`src/rtl/alu_writeback.sv`:
```
// ALU writeback: buffers ALU packets in an in-order FIFO and commits them to a 4x4 regfile and NZVC flags.
// Latency: a packet accepted at edge k commits at edge k+1 unless a load holds the write port.
// Backpressure: in_ready = !full; a head with wr_en stalls while mem_we claims the write port.
module alu_writeback #(
    parameter int DEPTH = 2,
    parameter int PTR_W = 1
) (
    input  logic       clk,
    input  logic       rst,
    input  logic       in_valid,
    output logic       in_ready,
    input  logic [3:0] in_result,
    input  logic [3:0] in_flags,
    input  logic [1:0] in_rd,
    input  logic       in_wr_en,
    input  logic       in_flag_en,
    input  logic       mem_we,
    input  logic [1:0] mem_rd,
    input  logic [3:0] mem_data,
    input  logic [1:0] ra_addr,
    input  logic [1:0] rb_addr,
    output logic [3:0] ra_data,
    output logic [3:0] rb_data,
    input  logic [3:0] cond,
    output logic       cond_true,
    output logic       cond_valid,
    output logic [3:0] flags,
    output logic       busy
);

    typedef struct packed {
        logic [3:0] result;
        logic [3:0] flags;
        logic [1:0] rd;
        logic       wr_en;
        logic       flag_en;
    } ent_t;

    ent_t             fifo_q [DEPTH];
    logic [PTR_W-1:0] wr_ptr;
    logic [PTR_W-1:0] rd_ptr;
    logic [PTR_W:0]   count;
    logic [3:0]       regs [4];
    logic [3:0]       flags_q;

    ent_t head;
    logic full;
    logic push;
    logic pop;
    logic pend_flag;

    assign head = fifo_q[rd_ptr];
    assign full = (count == (PTR_W+1)'(DEPTH));
    assign push = in_valid && !full;
    // The load path owns the write port; only heads that actually write must yield.
    assign pop  = (count != '0) && !(mem_we && head.wr_en);

    always_ff @(posedge clk) begin
        if (rst) begin
            wr_ptr  <= '0;
            rd_ptr  <= '0;
            count   <= '0;
            flags_q <= '0;
            for (int i = 0; i < 4; i++) regs[i] <= '0;
            for (int i = 0; i < DEPTH; i++) fifo_q[i] <= '0;
        end else begin
            if (push) begin
                fifo_q[wr_ptr] <= '{result: in_result, flags: in_flags, rd: in_rd,
                                    wr_en: in_wr_en, flag_en: in_flag_en};
                wr_ptr <= wr_ptr + 1'b1;
            end
            if (pop) rd_ptr <= rd_ptr + 1'b1;
            if (push && !pop)      count <= count + 1'b1;
            else if (!push && pop) count <= count - 1'b1;
            if (mem_we) regs[mem_rd] <= mem_data;
            if (pop && head.wr_en)   regs[head.rd] <= head.result;
            if (pop && head.flag_en) flags_q <= head.flags;
        end
    end

    // Walk oldest to youngest so the youngest matching entry wins the bypass.
    always_comb begin : read_bypass
        logic [PTR_W-1:0] idx;
        ra_data   = regs[ra_addr];
        rb_data   = regs[rb_addr];
        pend_flag = 1'b0;
        idx       = '0;
        if (mem_we && mem_rd == ra_addr) ra_data = mem_data;
        if (mem_we && mem_rd == rb_addr) rb_data = mem_data;
        for (int i = 0; i < DEPTH; i++) begin
            idx = rd_ptr + PTR_W'(i);
            if ((PTR_W+1)'(i) < count) begin
                if (fifo_q[idx].wr_en && fifo_q[idx].rd == ra_addr) ra_data = fifo_q[idx].result;
                if (fifo_q[idx].wr_en && fifo_q[idx].rd == rb_addr) rb_data = fifo_q[idx].result;
                if (fifo_q[idx].flag_en) pend_flag = 1'b1;
            end
        end
    end

    always_comb begin
        case (cond)
            4'b0000: cond_true = 1'b1;
            4'b0001: cond_true = flags_q[2];
            4'b0010: cond_true = !flags_q[2];
            4'b0011: cond_true = flags_q[0];
            4'b0100: cond_true = !flags_q[0];
            4'b0101: cond_true = flags_q[3];
            4'b0110: cond_true = !flags_q[3];
            4'b0111: cond_true = flags_q[1];
            4'b1000: cond_true = !flags_q[1];
            4'b1001: cond_true = flags_q[3] ^ flags_q[1];
            4'b1010: cond_true = !(flags_q[3] ^ flags_q[1]);
            default: cond_true = 1'b0;
        endcase
    end

    assign in_ready   = !full;
    assign busy       = (count != '0);
    assign cond_valid = !pend_flag;
    assign flags      = flags_q;

endmodule

```
`config.mk`:
```
export PLATFORM = asap7
export DESIGN_NAME = alu_writeback
export DESIGN_NICKNAME = d
export VERILOG_FILES = /design/src/rtl/alu_writeback.sv
export SDC_FILE = /design/constraint.sdc
export NUM_CORES = 1
export LEC_CHECK = 0
export ABC_AREA = 1
export ABC_CLOCK_PERIOD_IN_PS = 501
export BUFFER_PORTS_ARGS = -buffer_cell BUFx2_ASAP7_75t_R
export CAP_MARGIN = 5
export CORE_ASPECT_RATIO = 1.5
export CORE_MARGIN = 1.2
export CORE_UTILIZATION = 40
export CORNER = BC
export DETAILED_ROUTE_END_ITERATION = 7
export GPL_TIMING_DRIVEN = 0
export PLACE_DENSITY_LB_ADDON = 0.08
export SLEW_MARGIN = 10
export SYNTH_ARGS = -nofsm -noshare
export SYNTH_HDL_FRONTEND = slang
export SYNTH_SLANG_ARGS = --single-unit
```
`constraint.sdc`:
```
# times in ps, capacitances in fF
create_clock -name clk -period 501 [get_ports clk]
set_clock_uncertainty 10 [all_clocks]
set_input_delay 75.15 -clock clk [delete_from_list [all_inputs] [get_ports clk]]
set_output_delay 75.15 -clock clk [all_outputs]
set_load 0.5 [all_outputs]
```
# Word level (Yosys, flattened, before mapping)
# Memory sizes are Yosys's and may differ from the RTL's. A register that Yosys moved wholly into a read port is not among the register bits.
# Cells that the tools add are included.
[word_totals] memories=2 out_inout_bits=16 ram_bits=40 wordCells=98 reg_bits=8
[memory_table] name="fifo_q" words=2 word_bits=12 rd=2 rd_ports_with_merged_regs=1 write_ports=2 line="39" source="ent_t fifo_q [DEPTH];"
[memory_table] name="regs" words=4 word_bits=4 rd=2 rd_ports_with_merged_regs=0 write_ports=4 line="43" source="logic [3:0] regs [4];"
[op_classes] add_sub_neg=4 eq_ne=17 muxes=39 bitwise=1 n_lt_le_gt_ge=2 n_reduce_logical=29
[ops] cell="4-bit 2-to-1 mux" n=12
[ops] cell="1-bit 2-to-1 mux" n=21
[ops] cell="4-bit by 3-bit equality test with 1-bit output (second input constant)" n=4
[ops] cell="1-bit logical AND" n=13
[ops] cell="2-bit equality test" n=6
[ops] cell="4-bit equality test (second input constant)" n=3
[ops] cell="12-bit 2-to-1 mux" n=1
[ops] cell="12-bit OR reduction" n=1
[ops] cell="1-bit one-hot mux with 11 select lines" n=1
[ops] cell="1-bit logical NOT" n=10
[ops] cell="4-bit by 2-bit equality test with 1-bit output (second input constant)" n=2
[ops] cell="2-bit 2-to-1 mux" n=4
[ops] cell="4-bit OR reduction" n=2
[ops] cell="4-bit by 1-bit equality test with 1-bit output (second input constant)" n=1
[ops] cell="4-bit logical NOT" n=1
[ops] cell="1-bit by 2-bit < comparator with 1-bit output (first input constant)" n=2
[ops] cell="2-bit nonzero test" n=2
[ops] cell="1-bit adder (second input constant)" n=2
[ops] cell="2-bit by 1-bit adder with 2-bit output (second input constant)" n=1
[ops] cell="2-bit equality test (second input constant)" n=1
[ops] cell="2-bit by 1-bit subtractor with 2-bit output (second input constant)" n=1
[ops] cell="1-bit bitwise XOR" n=1

# Longest topological paths before layout
# Gate-level depths: netlist of the first run.
[logic_depth] depth_word=9 ltp_mapped=10

# Least setup slack after synthesis of the first run
# OpenSTA, ideal clock, no wires.
[synth_timing] path_type="input port to output port" startpoint="in ra_addr[1]" endpoint="out ra_data[1]" path_slack_ps=202.9 t_arrival_ps=213.0 cell_stages=8 cell_sequence="BUFx2 > INVx1 > OAI21x1 > AOI21x1 > NAND2x1 > INVx1 > NOR2x1 > OAI21x1"
[synth_between] elab_chain_len=7 word_cells_on_any_way=12
[synth_rtl] item="start, declared" line="20" source="input logic [1:0] ra_addr,"
[synth_rtl] item="branches (longest 6 deep; another with memory 4 x 4 bit)"
[synth_rtl] item="4-bit 2-to-1 mux *" line="92" source="if ((PTR_W+1)'(i) < count) begin"
[synth_rtl] item="end, declared" line="22" source="output logic [3:0] ra_data,"
# Mark *: on every way between the ends.

# Worst setup path after layout of the first run
[layout_timing] startpoint="reg rd_ptr" endpoint="out ra_data[3]"
[layout_between] elab_chain_len=6
[layout_rtl] item="start, declared" line="41" source="logic [PTR_W-1:0] rd_ptr;"
[layout_rtl] item="start signal, assigned" line="72" source="if (pop) rd_ptr <= rd_ptr + 1'b1;"
[layout_rtl] item="1-bit adder *" line="91" source="idx = rd_ptr + PTR_W'(i);"
[layout_rtl] item="memory 2 x 12 bit *"
[layout_rtl] item="2-bit equality test" line="93" source="if (fifo_q[idx].wr_en && fifo_q[idx].rd == ra_addr) ra_data = fifo_q[idx].result;"
[layout_rtl] item="1-bit logical AND" line="93"
[layout_rtl] item="4-bit 2-to-1 mux *" line="93"
[layout_rtl] item="4-bit 2-to-1 mux *" line="92"
# Mark *: on every way between the ends. The rest lies on a longest branch, timed or not.

==> results.txt, run 1 <==
The worst setup path is captured at an output pin. The routability-driven placement congestion ratio came out at 0.530. Setup repair after global routing left no endpoint under its margin. The number of H-tree branching levels is 2. The smallest clock period supported by the final layout is computed as 349 ps.

Row generation in the floorplan step produced 52 rows. Once placement finished, the instance area stood at 61.3 sq um. In this run the worst hold path is classified as register to register. The count of input and output buffers is 41. The multi-input combinational cells in the finished layout cover a total of 36.1 sq um. The switching share of total power is 0.364. The post-layout total power is 0.384 mW.

The footprint of the flip-flops and latches came out at 14.3 sq um. The static leakage came out at 36.5 nW. The die is 16.8 um tall. The post-detailed-routing wire length came out at 1190 um. The largest stage delay on the critical path came out at 37 ps.

The diode insertion count for antenna repair is 0. The register-to-register setup slack came out at 268 ps. Internal power comes to 0.245 mW. The highest-delay cell along the critical path is DFFHQNx1_ASAP7_75t_R. The first-pass GRT wire length is 1910 um. The cell type with the largest total area after synthesis is DFFHQNx1_ASAP7_75t_R.

The count of unique library cells instantiated by Yosys came out at 29. Counting every net in the synthesized netlist gives 511. The later pin in the worst-skew pair is clocked with a latency of 45 ps. The slew of the pin with the lowest slew margin is 69.7 ps. After detailed routing, the average wire length per cell comes to 1.88 um. The number of nets in the layout is 559. Averaged over all synthesized cells, the footprint is 0.115 sq um. The top achievable clock speed came out at 2860 MHz. The overall via count from detail_route is 3923. Of the cells placed in the final design, the portion with a size suffix greater than 1 is 0.219. The number of cells in the finished layout apart from fillers came out at 634.

The max-cap check violation count came out at 0. The critical path data required time is 416 ps. The overall fraction of global-route tracks in use came out at 0.0733. CTS placed an instance of BUFx4_ASAP7_75t_R at the clock tree root.

The M2 wire length is 393 um. Sorting the synthesized cells by area gives the leading types as DFFHQNx1_ASAP7_75t_R (26%), NAND2x1_ASAP7_75t_R (13%), OAI21x1_ASAP7_75t_R (13%). The half-perimeter wire length after detailed placement came out at 1000 um.

During I/O placement, the number of pins put on the boundary was 46. The buffer depth of the longest clock path came out at 2. After clock tree synthesis, the repair step resized 0 gates. VDD sags by at most 1.77 mV.

The startpoint of the worst setup timing path is rd_ptr$_SDFFE_PP0P_. The critical path ends at ra_data[3]. The clock transition at the registers of the reported paths came out at 23 ps. The setup slack at placement came out at 166 ps. The setup path with the least slack is of type register to output pin. Buffers inserted during clock tree synthesis total 5.

The area of the core is 133 sq um. Compared with the post-synthesis result, the final layout area differs by 12.3%. Of all flip-flops after synthesis, the portion carrying an async set or reset was 0. Summing all non-filler instances in the final layout gives an area of 62.1 sq um. The die is 12.0 um wide.

The hold violation count in the final report was 0. The count of filler cells inserted in the layout came out at 761. The sequential element share of the synthesized area came out at 0.259. The net switching power of the design came out at 0.140 mW. The routed design uses 50 um of M4 wire.

Global routing finished with a remaining overflow of 0. The final-report setup violation count came out at 0. The pin count of the biggest net entering global routing is 15.

Using the TritonRoute via totals, the vias-per-cell ratio works out to 6.19. The via count of the first global-routing pass is 3939. The data arrival at the endpoint of the critical path is 264 ps. For this design, the sink count on the clock tree is 49. The detail route stage leaves a number of antenna-violating nets equal to 0. The remaining routing DRC violations is 0. The power density over the cells is 6190 mW/mm^2. In this run the tightest slew margin relative to its limit is 0.782.

The DRC marker count from the first detailed-route iteration came out at 65. The instance count along the most critical hold path came out at 1. Setup total negative slack on the finished layout was measured at 0 ps.

The sort of element at the start of the critical path is a register. For this configuration, the core starts out at a cell density of 0.414. The placed instance count is 626.

The run finished with clean final reports. The clock group share of total power came out at 0.215. Traced cell by cell, the critical path runs through BUFx3 > INVx2 > NOR2x1 > NOR2x1 > XOR2x2 > NOR2x1 > INVx1 > OAI21x1 > OAI21x1 > BUFx2.

The endpoint of the worst-slack reg-to-reg timing path is regs[1][3]$_SDFFCE_PN0P_. The post-route clock period utilization is 0.697. The first detailed-routing pass took 3 iterations. In this run the critical register-to-register path is launched from count[1]$_SDFFE_PP0P_. The max-slew violation count is 0. TritonCTS built the clock tree.

The peak fanout along the critical path came out at 10. The proportion of power drawn by flip-flops and latches came out at 0.438. The most frequent cell on the critical path is NOR2x1_ASAP7_75t_R. The amount of wire on M3 after detailed routing is 711 um. Of the post-synthesis cell area, the dominant cell type holds 0.259. The share of power burned in combinational logic is 0.347. The number of warning messages in the yosys log came out at 1. The floorplan die area is 202 sq um. The gate count after technology mapping came out at 481. The area of the mapped netlist is 55.3 sq um. In the post-route analysis, the smallest setup slack over all paths is 152 ps.

The depth of the most critical reg-to-reg path is 7. In the synthesized netlist the dominant register cell turns out to be DFFHQNx1_ASAP7_75t_R. The number of buffers inserted for hold repair after clock tree synthesis is 0.

The post-CTS setup repair buffer count came out at 0. The post-synthesis sequential element count came out at 49.
cell usage after synthesis (2+ instances only):
master / n
NAND2x1_ASAP7_75t_R: 85
INVx1_ASAP7_75t_R: 68
OAI21x1_ASAP7_75t_R: 61
NOR2x1_ASAP7_75t_R: 58
DFFHQNx1_ASAP7_75t_R: 49
AOI21x1_ASAP7_75t_R: 29
OA21x2_ASAP7_75t_R: 21
AO21x1_ASAP7_75t_R: 16
NAND3x1_ASAP7_75t_R: 15
AO22x1_ASAP7_75t_R: 12
AO32x1_ASAP7_75t_R: 12
BUFx2_ASAP7_75t_R: 11
AND2x2_ASAP7_75t_R: 6
AND3x1_ASAP7_75t_R: 5
NOR2x2_ASAP7_75t_R: 5
XOR2x2_ASAP7_75t_R: 5
BUFx4f_ASAP7_75t_R: 3
INVx2_ASAP7_75t_R: 3
XNOR2x2_ASAP7_75t_R: 3
BUFx3_ASAP7_75t_R: 2
BUFx6f_ASAP7_75t_R: 2
NAND2x2_ASAP7_75t_R: 2
OR2x2_ASAP7_75t_R: 2
through the flow:
| step | hold slack [ps] | utilization |
|---|---|---|
| 3_3_place_gp | 25.2 | 0.459 |
| 4_1_cts | 25.5 | 0.465 |
| 6_report | 25.3 | 0.465 |
| 5_1_grt | 27.0 | 0.465 |
| 3_5_place_dp | 25.2 | 0.459 |
| 2_1_floorplan | 24.1 | - |
flip-flops by register name (all words and copies together), names as in the netlist, named ones only:
register,count
rd_ptr,1
fifo_q,24
count,2
regs,16
wr_ptr,1
flags,4
logic make-up (layout without fill, tap and decap cells):
group / Yosys count / in the layout / synth area share
AOI/OAI and AO/OA: 154 / 154 / 0.316
buffers and inverters: 90 / 139 / 0.0889
and+or+nand+nor: 180 / 180 / 0.314
DFF: 49 / 49 / 0.259
xor gates and xnor gates: 8 / 8 / 0.0232
routing by layer:
metal,global-route usage,share of wire
M4,0.0165,0.042
M5,0.0176,0.028
M2,0.128,0.33
M3,0.185,0.60
M6,0,0
M7,0,0
power groups by stage:
stage,clock [mW],combinational (mW),sequential (mW)
after floorplan,0,0.110,0.173
after global placement,0,0.133,0.174
after detailed placement,0,0.134,0.174
after CTS,0.0845,0.135,0.168
after global routing,0.0872,0.140,0.169
final,0.0827,0.133,0.168
layout by cell type (no fill, tap or decap):
cell / instances
AND2x2_ASAP7_75t_R: 6
AND3x1_ASAP7_75t_R: 5
AO21x1_ASAP7_75t_R: 16
AO22x1_ASAP7_75t_R: 12
AO32x1_ASAP7_75t_R: 12
AOI211x1_ASAP7_75t_R: 1
AOI21x1_ASAP7_75t_R: 29
AOI22x1_ASAP7_75t_R: 1
BUFx2_ASAP7_75t_R: 53
BUFx3_ASAP7_75t_R: 2
BUFx4_ASAP7_75t_R: 5
BUFx4f_ASAP7_75t_R: 4
BUFx6f_ASAP7_75t_R: 2
DFFHQNx1_ASAP7_75t_R: 49
INVx1_ASAP7_75t_R: 68
INVx2_ASAP7_75t_R: 3
INVx3_ASAP7_75t_R: 1
INVx8_ASAP7_75t_R: 1
NAND2x1_ASAP7_75t_R: 85
NAND2x2_ASAP7_75t_R: 2
NAND3x1_ASAP7_75t_R: 15
NOR2x1_ASAP7_75t_R: 58
NOR2x2_ASAP7_75t_R: 5
NOR3x1_ASAP7_75t_R: 1
OA211x2_ASAP7_75t_R: 1
OA21x2_ASAP7_75t_R: 21
OAI21x1_ASAP7_75t_R: 61
OR2x2_ASAP7_75t_R: 2
OR4x1_ASAP7_75t_R: 1
XNOR2x2_ASAP7_75t_R: 3
XOR2x2_ASAP7_75t_R: 5
worst min-delay path by stage:
stage                                to  slack [ps]                startpoint
2_1_floorplan  regs[1][1]$_SDFFCE_PN0P_          24  regs[1][1]$_SDFFCE_PN0P_
3_3_place_gp   regs[1][2]$_SDFFCE_PN0P_          25  regs[1][2]$_SDFFCE_PN0P_
3_5_place_dp   regs[1][1]$_SDFFCE_PN0P_          25  regs[1][1]$_SDFFCE_PN0P_
4_1_cts        regs[1][1]$_SDFFCE_PN0P_          25  regs[1][1]$_SDFFCE_PN0P_
5_1_grt        regs[1][1]$_SDFFCE_PN0P_          27  regs[1][1]$_SDFFCE_PN0P_
6_report       regs[1][1]$_SDFFCE_PN0P_          25  regs[1][1]$_SDFFCE_PN0P_
cell type report:
type                            count  area share
Clock buffer                        7      0.0113
Tap cell                          104      0.0489
Timing Repair Buffer               41      0.0482
Buffer                             18      0.0261
Multi-Input combinational cell    342       0.581
Sequential cell                    49       0.230
Inverter                           72      0.0531
Clock inverter                      1     0.00117
worst max-delay path: cells and delay by family, from the launching register on:
kind / cells / cell delay, ps
DFF: 1 / 37
and+or+nand+nor: 3 / 47
AOI/OAI and AO/OA: 2 / 24
xor gates and xnor gates: 1 / 27
buffers and inverters: 4 / 79
No activity file was read; power rests on OpenSTA's default activity.
==> run 2, diff against run 1 <==
--- a/config.mk
+++ b/config.mk
@@ -6,7 +6,7 @@
 export NUM_CORES = 1
 export LEC_CHECK = 0
 export ABC_AREA = 1
-export ABC_CLOCK_PERIOD_IN_PS = 501
+export ABC_CLOCK_PERIOD_IN_PS = 304
 export BUFFER_PORTS_ARGS = -buffer_cell BUFx2_ASAP7_75t_R
 export CAP_MARGIN = 5
 export CORE_ASPECT_RATIO = 1.5
==> constraint.sdc (replaced) <==
# times in ps, capacitances in fF
create_clock -name clk -period 304 [get_ports clk]
set_clock_uncertainty 10 [all_clocks]
set_input_delay 45.6 -clock clk [delete_from_list [all_inputs] [get_ports clk]]
set_output_delay 45.6 -clock clk [all_outputs]
set_load 0.5 [all_outputs]
==> run 2 against run 1 <==
  * Largest cell class unchanged
  * Sequential power grew 65%
  * Wire length grew 0.34%
  * Non-clock buffer count rose by 3
  * Worst hold slack worse by 23 ps
  * Final cell count rose by 0.47%
  * Clock power up 64%
  * Critical path depth unchanged
  * Worst setup slack worse by 140 ps
  * Flip-flop and latch count unchanged
  * Clock-buffer cell count unchanged
  * Global-route usage did not move
  * Total power increased by 66%
==> results.txt, run 2 (same netlist as run 1, synthesis figures left out) <==
The share of cells above drive strength 1 was 0.244 (+0.0250). The half-perimeter wire length after detailed placement is 1000 um (unchanged). The clock transition at the registers of the reported paths is 24 ps (+2 ps). The remaining routing DRC violations came to 0 (unchanged). The M2 wire length came out at 392 um (-0.25%). Setup repair after global routing left no endpoint under its margin. The run finished with clean final reports. The peak fanout along the critical path is 10 (unchanged). The amount of wire on M3 after detailed routing came to 715 um (+0.56%). The diode insertion count for antenna repair came out at 0 (unchanged).

The number of routed nets with antenna violations is 0 (unchanged). The number of H-tree branching levels came out at 2 (unchanged). The routability-driven placement congestion ratio is 0.530 (unchanged).

The number of top-level design ports came out at 46 (unchanged). The peak supply drop is 2.92 mV (+65%). The post-detailed-routing wire length came out at 1190 um (+0.34%).

The register-to-register setup slack is 73 ps (-195 ps). The most common cell after layout, fill and taps aside is NAND2x1_ASAP7_75t_R. The vertical die dimension is 16.8 um (unchanged). The static leakage was 37.5 nW (+2.8%). The first-pass iteration count of the detailed router came out at 3 (unchanged). The top cell types in the final layout, fill and taps aside, are NAND2x1_ASAP7_75t_R (81), INVx1_ASAP7_75t_R (66), OAI21x1_ASAP7_75t_R (61).

The hold violation count in the final report came out at 0 (unchanged). The count of filler cells inserted in the layout was 766 (+0.66%). The count of input and output buffers is 41 (unchanged).

The type of the setup path with the least slack is register to output pin. The tree is rooted in a BUFx4_ASAP7_75t_R. The horizontal extent of the die is 12.0 um (unchanged).

The sort of element at the start of the critical path is a register. From synthesis to final layout, the design area changed by 13.8%. The DRC marker count from the first detailed-route iteration came out at 63 (-3.1%). The global route total overflow came to 0 (unchanged). The max-slew violation count was 0 (unchanged). The final critical delay including setup and external delays came out at 296 ps. The buffer depth of the longest clock path is 2 (unchanged). The pin count of the biggest net entering global routing is 15 (unchanged). The final-report setup violation count came out at 0 (unchanged). The power density over the cells is 10100 mW/mm^2 (+64%). The clock insertion delay at the later pin of the skew report was 45 ps (about the same). The number of nets in the layout came out at 562 (+0.54%).

The setup TNS came out at 0 ps (unchanged). In the finished design, the share of the clock period the worst path needs comes to 0.974. The overall fraction of global-route tracks in use came out at 0.0733 (unchanged). The via count of the first global-routing pass came out at 3943 (+0.10%). The number of vias per cell came out at 6.23 (+0.72%). The routed wire length per instance came out at 1.87 um (-0.14%).

The amount of wire on M4 after detailed routing was 53 um (+6.0%). The max-cap check violation count is 0 (unchanged). More flip-flops sit in one register than any other, and that register is fifo_q. The area of the core came out at 133 sq um (unchanged).

The worst hold path belongs to the class input port to register. The effective utilization at floorplan was 0.414 (unchanged). STA classifies the critical path endpoint as an output pin. The overall via count from detail_route is 3970 (+1.2%).

The critical path data required time is 248 ps (-167 ps). The cell row count is 52 (unchanged). TritonCTS built the clock tree. The floorplan die area is 202 sq um (unchanged). The top achievable clock speed came out at 3380 MHz. The number of CTS-inserted buffers is 5 (unchanged). The post-layout total power was 0.638 mW (+66%).

The number of clock sinks is 49 (unchanged). The first-pass GRT wire length came out at 1910 um (unchanged). The worst slew slack as a fraction of its limit was 0.782 (about the same). The number of flip-flops in the largest register came out at 24 (unchanged). The data arrival at the endpoint of the critical path is 241 ps (-23 ps). The slew of the pin with the lowest slew margin is 69.7 ps (-0.0134 ps).
[run 2: changes by cell type in the layout (fill, tap and decap cells not counted), moves of 2 or more]
cell                 delta
NOR2x1_ASAP7_75t_R      -4
NAND2x2_ASAP7_75t_R     +4
BUFx3_ASAP7_75t_R       +2
NAND2x1_ASAP7_75t_R     -4
INVx1_ASAP7_75t_R       -2
NOR2x2_ASAP7_75t_R      +4
[run 2: worst paths after layout]
| kind | start | to | depth (start not counted) |
|---|---|---|---|
| setup reg to reg | count[1]$_SDFFE_PP0P_ | regs[1][3]$_SDFFCE_PN0P_ | 7 |
| hold reg to reg | regs[1][1]$_SDFFCE_PN0P_ | regs[1][1]$_SDFFCE_PN0P_ | 1 |
| hold / removal | in_result[1] | fifo_q[0][9]$_SDFFCE_PN0P_ | 2 |
| setup / recovery | rd_ptr$_SDFFE_PP0P_ | rb_data[0] | 10 |
[run 2: worst max-delay path: stages (launching register included)]
cell	delay, ps
DFFHQNx1_ASAP7_75t_R	37
BUFx3_ASAP7_75t_R	19
BUFx3_ASAP7_75t_R	23
NAND2x1_ASAP7_75t_R	17
INVx1_ASAP7_75t_R	9
OAI21x1_ASAP7_75t_R	10
AOI21x1_ASAP7_75t_R	12
NAND2x2_ASAP7_75t_R	20
AO21x1_ASAP7_75t_R	18
OAI21x1_ASAP7_75t_R	9
BUFx2_ASAP7_75t_R	14
[run 2: per-stage QoR]
step / std cells / hold WS [ps] / utilization / setup WS, ps / instance area, sq um
3_5_place_dp: 626 / 25.2 / 0.459 / 28.1 / 61.3
3_3_place_gp: 626 / 25.2 / 0.459 / 29.2 / 61.3
2_1_floorplan: 481 / 24.1 / - / 65.0 / 55.3
4_1_cts: 634 / 2.85 / 0.467 / 0.138 / 62.3
6_report: 637 / 2.69 / 0.471 / 7.76 / 62.9
5_1_grt: 637 / 1.67 / 0.471 / 0.0645 / 62.9
[run 2: area by class of cell]
cell class	count	area, sq um	share of cell area
clock buffer	7	0.700	0.0111
multi-input combinational	342	36.5	0.581
buffer	18	1.62	0.0257
inverter	72	3.34	0.0531
sequential	49	14.3	0.227
timing repair buffer	44	3.31	0.0526
tap	104	3.03	0.0482
clock inverter	1	0.0729	0.00116
[run 2: timing repair]
item | CTS | global route
pin swaps | 0 | 4
endpoints found under the setup margin | 8 | 8
setup buffers | 0 | 3
hold buffers | 0 | 0
endpoints found under the hold margin | 0 | 0
resized for setup | 6 | 6
[run 2: routing by layer]
| layer | vias up | global-route usage | part of all wire |
|---|---|---|---|
| M1 | 1670 | - | - |
| M2 | 2157 | 0.128 | 0.33 |
| M3 | 112 | 0.186 | 0.60 |
| M4 | 31 | 0.0165 | 0.044 |
| M5 | 0 | 0.0176 | 0.027 |
| M6 | 0 | 0 | 0 |
| M7 | - | 0 | 0 |
[run 2: where the power goes]
| part | switching, mW | internal [mW] |
|---|---|---|
| logic | 0.137 | 0.0875 |
| registers | 0.0144 | 0.263 |
| clock network | 0.0819 | 0.0537 |
==> run 3, diff against run 2 <==
--- a/config.mk
+++ b/config.mk
@@ -11,11 +11,12 @@
 export CAP_MARGIN = 5
 export CORE_ASPECT_RATIO = 1.5
 export CORE_MARGIN = 1.2
-export CORE_UTILIZATION = 40
+export CORE_UTILIZATION = 54
 export CORNER = BC
 export DETAILED_ROUTE_END_ITERATION = 7
 export GPL_TIMING_DRIVEN = 0
 export PLACE_DENSITY_LB_ADDON = 0.08
+export SKIP_CTS_REPAIR_TIMING = 1
 export SLEW_MARGIN = 10
 export SYNTH_ARGS = -nofsm -noshare
 export SYNTH_HDL_FRONTEND = slang
==> run 3 against run 2 <==
  * Combinational power about the same
  * Clock-buffer cell count did not move
  * Sequential share of layout area about the same
  * Maximum frequency up 0.60%
  * Final cell count down 2.0%
  * Non-clock buffer count up 1
  * Utilization is 16 points higher
==> results.txt, run 3 (same netlist as run 1, synthesis figures left out) <==
The post-detailed-routing wire length was 1100 um (-7.5%). The horizontal extent of the die came to 10.7 um (-11%). The data arrival at the endpoint of the critical path is 239 ps (-2 ps). The routed wire length per instance was 1.77 um (-5.6%).

The share of cells above drive strength 1 is 0.243 (-0.000457). The tree is rooted in a BUFx4_ASAP7_75t_R. For this design, the slowest cell found on the critical path is DFFHQNx1_ASAP7_75t_R. The TritonCTS clock tree is done. The floorplan die area came out at 158 sq um (-22%). In this design, the critical path's most frequently occurring cell is AOI21x1_ASAP7_75t_R. The number of H-tree branching levels came out at 2 (unchanged). The overall fraction of global-route tracks in use came out at 0.0898 (+0.0164). The slew of the pin with the lowest slew margin is 70.4 ps (+0.692 ps). The number of CTS-inserted buffers is 5 (unchanged). The clock transition at the registers of the reported paths came out at 23 ps (-2 ps). The count of filler cells inserted in the layout came to 596 (-22%). The global route total overflow is 0 (unchanged).

The vertical die dimension is 14.8 um (-12%). The number of vias per cell was 6.22 (-0.21%). The number of nets in the layout came out at 563 (+0.18%).

The layout overhead on the synthesized area came out at 13.7%. The largest stage delay on the critical path is 42 ps (+5 ps). The setup slack at placement came out at 28.8 ps (+0.616 ps). The diode insertion count for antenna repair came out at 0 (unchanged). The critical path data required time is 248 ps (about the same). The number of routed nets with antenna violations came out at 0 (unchanged). The buffer depth of the longest clock path was 2 (unchanged). The via count of the first global-routing pass is 3943 (unchanged).

The DRC marker count from the first detailed-route iteration came out at 63 (unchanged). Setup repair after global routing left no endpoint under its margin. The final-report setup violation count came out at 0 (unchanged). The remaining routing DRC violations is 0 (unchanged).

The peak fanout along the critical path came to 10 (unchanged). In this run the worst hold path is classified as input port to register. Ranked by flip-flop count, first place goes to fifo_q. The first-pass GRT wire length is 1810 um (-5.4%). The clock insertion delay at the later pin of the skew report is 44 ps (about the same).

The worst hold slack after final layout came out at 3.84 ps (+1.15 ps). The library cell used most frequently in the layout, excluding fill and tap cells, is NAND2x1_ASAP7_75t_R. The number of top-level design ports came out at 46 (unchanged). The worst setup path is launched from a register.

The overall via count from detail_route is 3881 (-2.2%). The half-perimeter wire length after detailed placement is 939 um (-6.4%). The buffers plus inverters on the worst setup path is 4 (unchanged).

The peak supply drop came out at 2.96 mV (+1.4%). The effective utilization at floorplan is 0.554 (+0.140). The static leakage is 38.0 nW (+1.3%). The area of the core is 99.7 sq um (-25%). The power density over the cells was 10800 mW/mm^2 (+6.5%). The routability-driven placement congestion ratio came out at 0.591 (+11%). Traced cell by cell, the critical path runs through BUFx6f > BUFx4f > NOR2x1 > OAI21x1 > AOI21x1 > NAND2x2 > INVx2 > NAND2x1 > AOI21x1 > BUFx2.

The first-pass iteration count of the detailed router was 3 (unchanged). The startpoint identified for the worst hold timing path is in_result[1]. The post-route worst setup slack is 9.53 ps (+1.77 ps).

The kind of capture point of the worst setup path is an output pin. The hold violation count in the final report came out at 0 (unchanged). The cell row count came out at 45 (-13%). The post-route clock period utilization is 0.969 (-0.00582). The max-cap check violation count came out at 0 (unchanged).

The library cells used most frequently in the layout, excluding fill and tap cells, are NAND2x1_ASAP7_75t_R (81), INVx1_ASAP7_75t_R (66), OAI21x1_ASAP7_75t_R (61). The top achievable clock speed came out at 3400 MHz (+0.60%). The post-layout total power came out at 0.679 mW (+6.4%). The count of input and output buffers is 41 (unchanged). Among cell families on the critical path, the largest total delay comes from buffers and inverters.

The max-slew violation count came out at 0 (unchanged). The pin count of the biggest net entering global routing was 16 (+1). The final critical delay including setup and external delays is 294 ps (-1.77 ps). The critical path is of the register to output pin type. The number of clock sinks came out at 49 (unchanged). The worst slew slack as a fraction of its limit came out at 0.780 (-0.00216). The number of flip-flops in the largest register came out at 24 (unchanged). The flow ran to the end, and the final reports show no timing, DRC or antenna violations.
run 3: changes by cell type in the layout (fill, tap and decap cells not counted), sizes merged:
| cell | change |
|---|---|
| BUF | +1 |
run 3: cell type report:
| type | count | area, sq um | share of cell area |
|---|---|---|---|
| inverter | 72 | 3.34 | 0.0531 |
| buffer | 18 | 1.62 | 0.0258 |
| tap | 90 | 2.62 | 0.0418 |
| clock inverter | 1 | 0.0729 | 0.00116 |
| multi-input combinational | 342 | 36.5 | 0.581 |
| timing repair buffer | 45 | 3.34 | 0.0531 |
| clock buffer | 7 | 1.06 | 0.0169 |
| sequential | 49 | 14.3 | 0.228 |
run 3: path summary, 6_finish.rpt:
check / end / cells past startpoint / slack (ps)
setup / recovery: ra_data[0] / 10 / 10
hold / removal: fifo_q[0][9]$_SDFFCE_PN0P_ / 2 / 4
setup reg to reg: regs[1][2]$_SDFFCE_PN0P_ / 10 / 79
hold reg to reg: regs[1][1]$_SDFFCE_PN0P_ / 1 / 26
run 3: worst register-to-register path: stages, from the launching register on:
cell and delay [ps]:
DFFHQNx1_ASAP7_75t_R 41, BUFx6f_ASAP7_75t_R 19, INVx8_ASAP7_75t_R 10, NOR2x2_ASAP7_75t_R 9
OAI21x1_ASAP7_75t_R 21, BUFx3_ASAP7_75t_R 20, NOR2x2_ASAP7_75t_R 8, AOI21x1_ASAP7_75t_R 35
NOR2x2_ASAP7_75t_R 26, NAND2x1_ASAP7_75t_R 15, OAI21x1_ASAP7_75t_R 10
run 3: power breakdown:
part,switching (mW),internal [mW]
combinational,0.136,0.0881
sequential,0.0143,0.263
clock,0.0839,0.0930
run 3: metrics by stage:
stage	instance area, sq um	util	cells	TNS, ps
6_report	62.8	0.630	624	0
5_1_grt	62.8	0.630	624	0
4_1_cts	62.0	0.622	620	-57.2
3_5_place_dp	60.9	0.611	612	0
3_3_place_gp	60.9	0.611	612	0
2_1_floorplan	55.3	-	481	0
run 3: per-layer routing:
layer	track usage	up-vias	wire [um]
M7	0	-	0
M6	0	0	0
M5	0.0248	0	38
M4	0.0171	36	44
M3	0.228	111	671
M2	0.155	2062	349
M1	-	1672	-
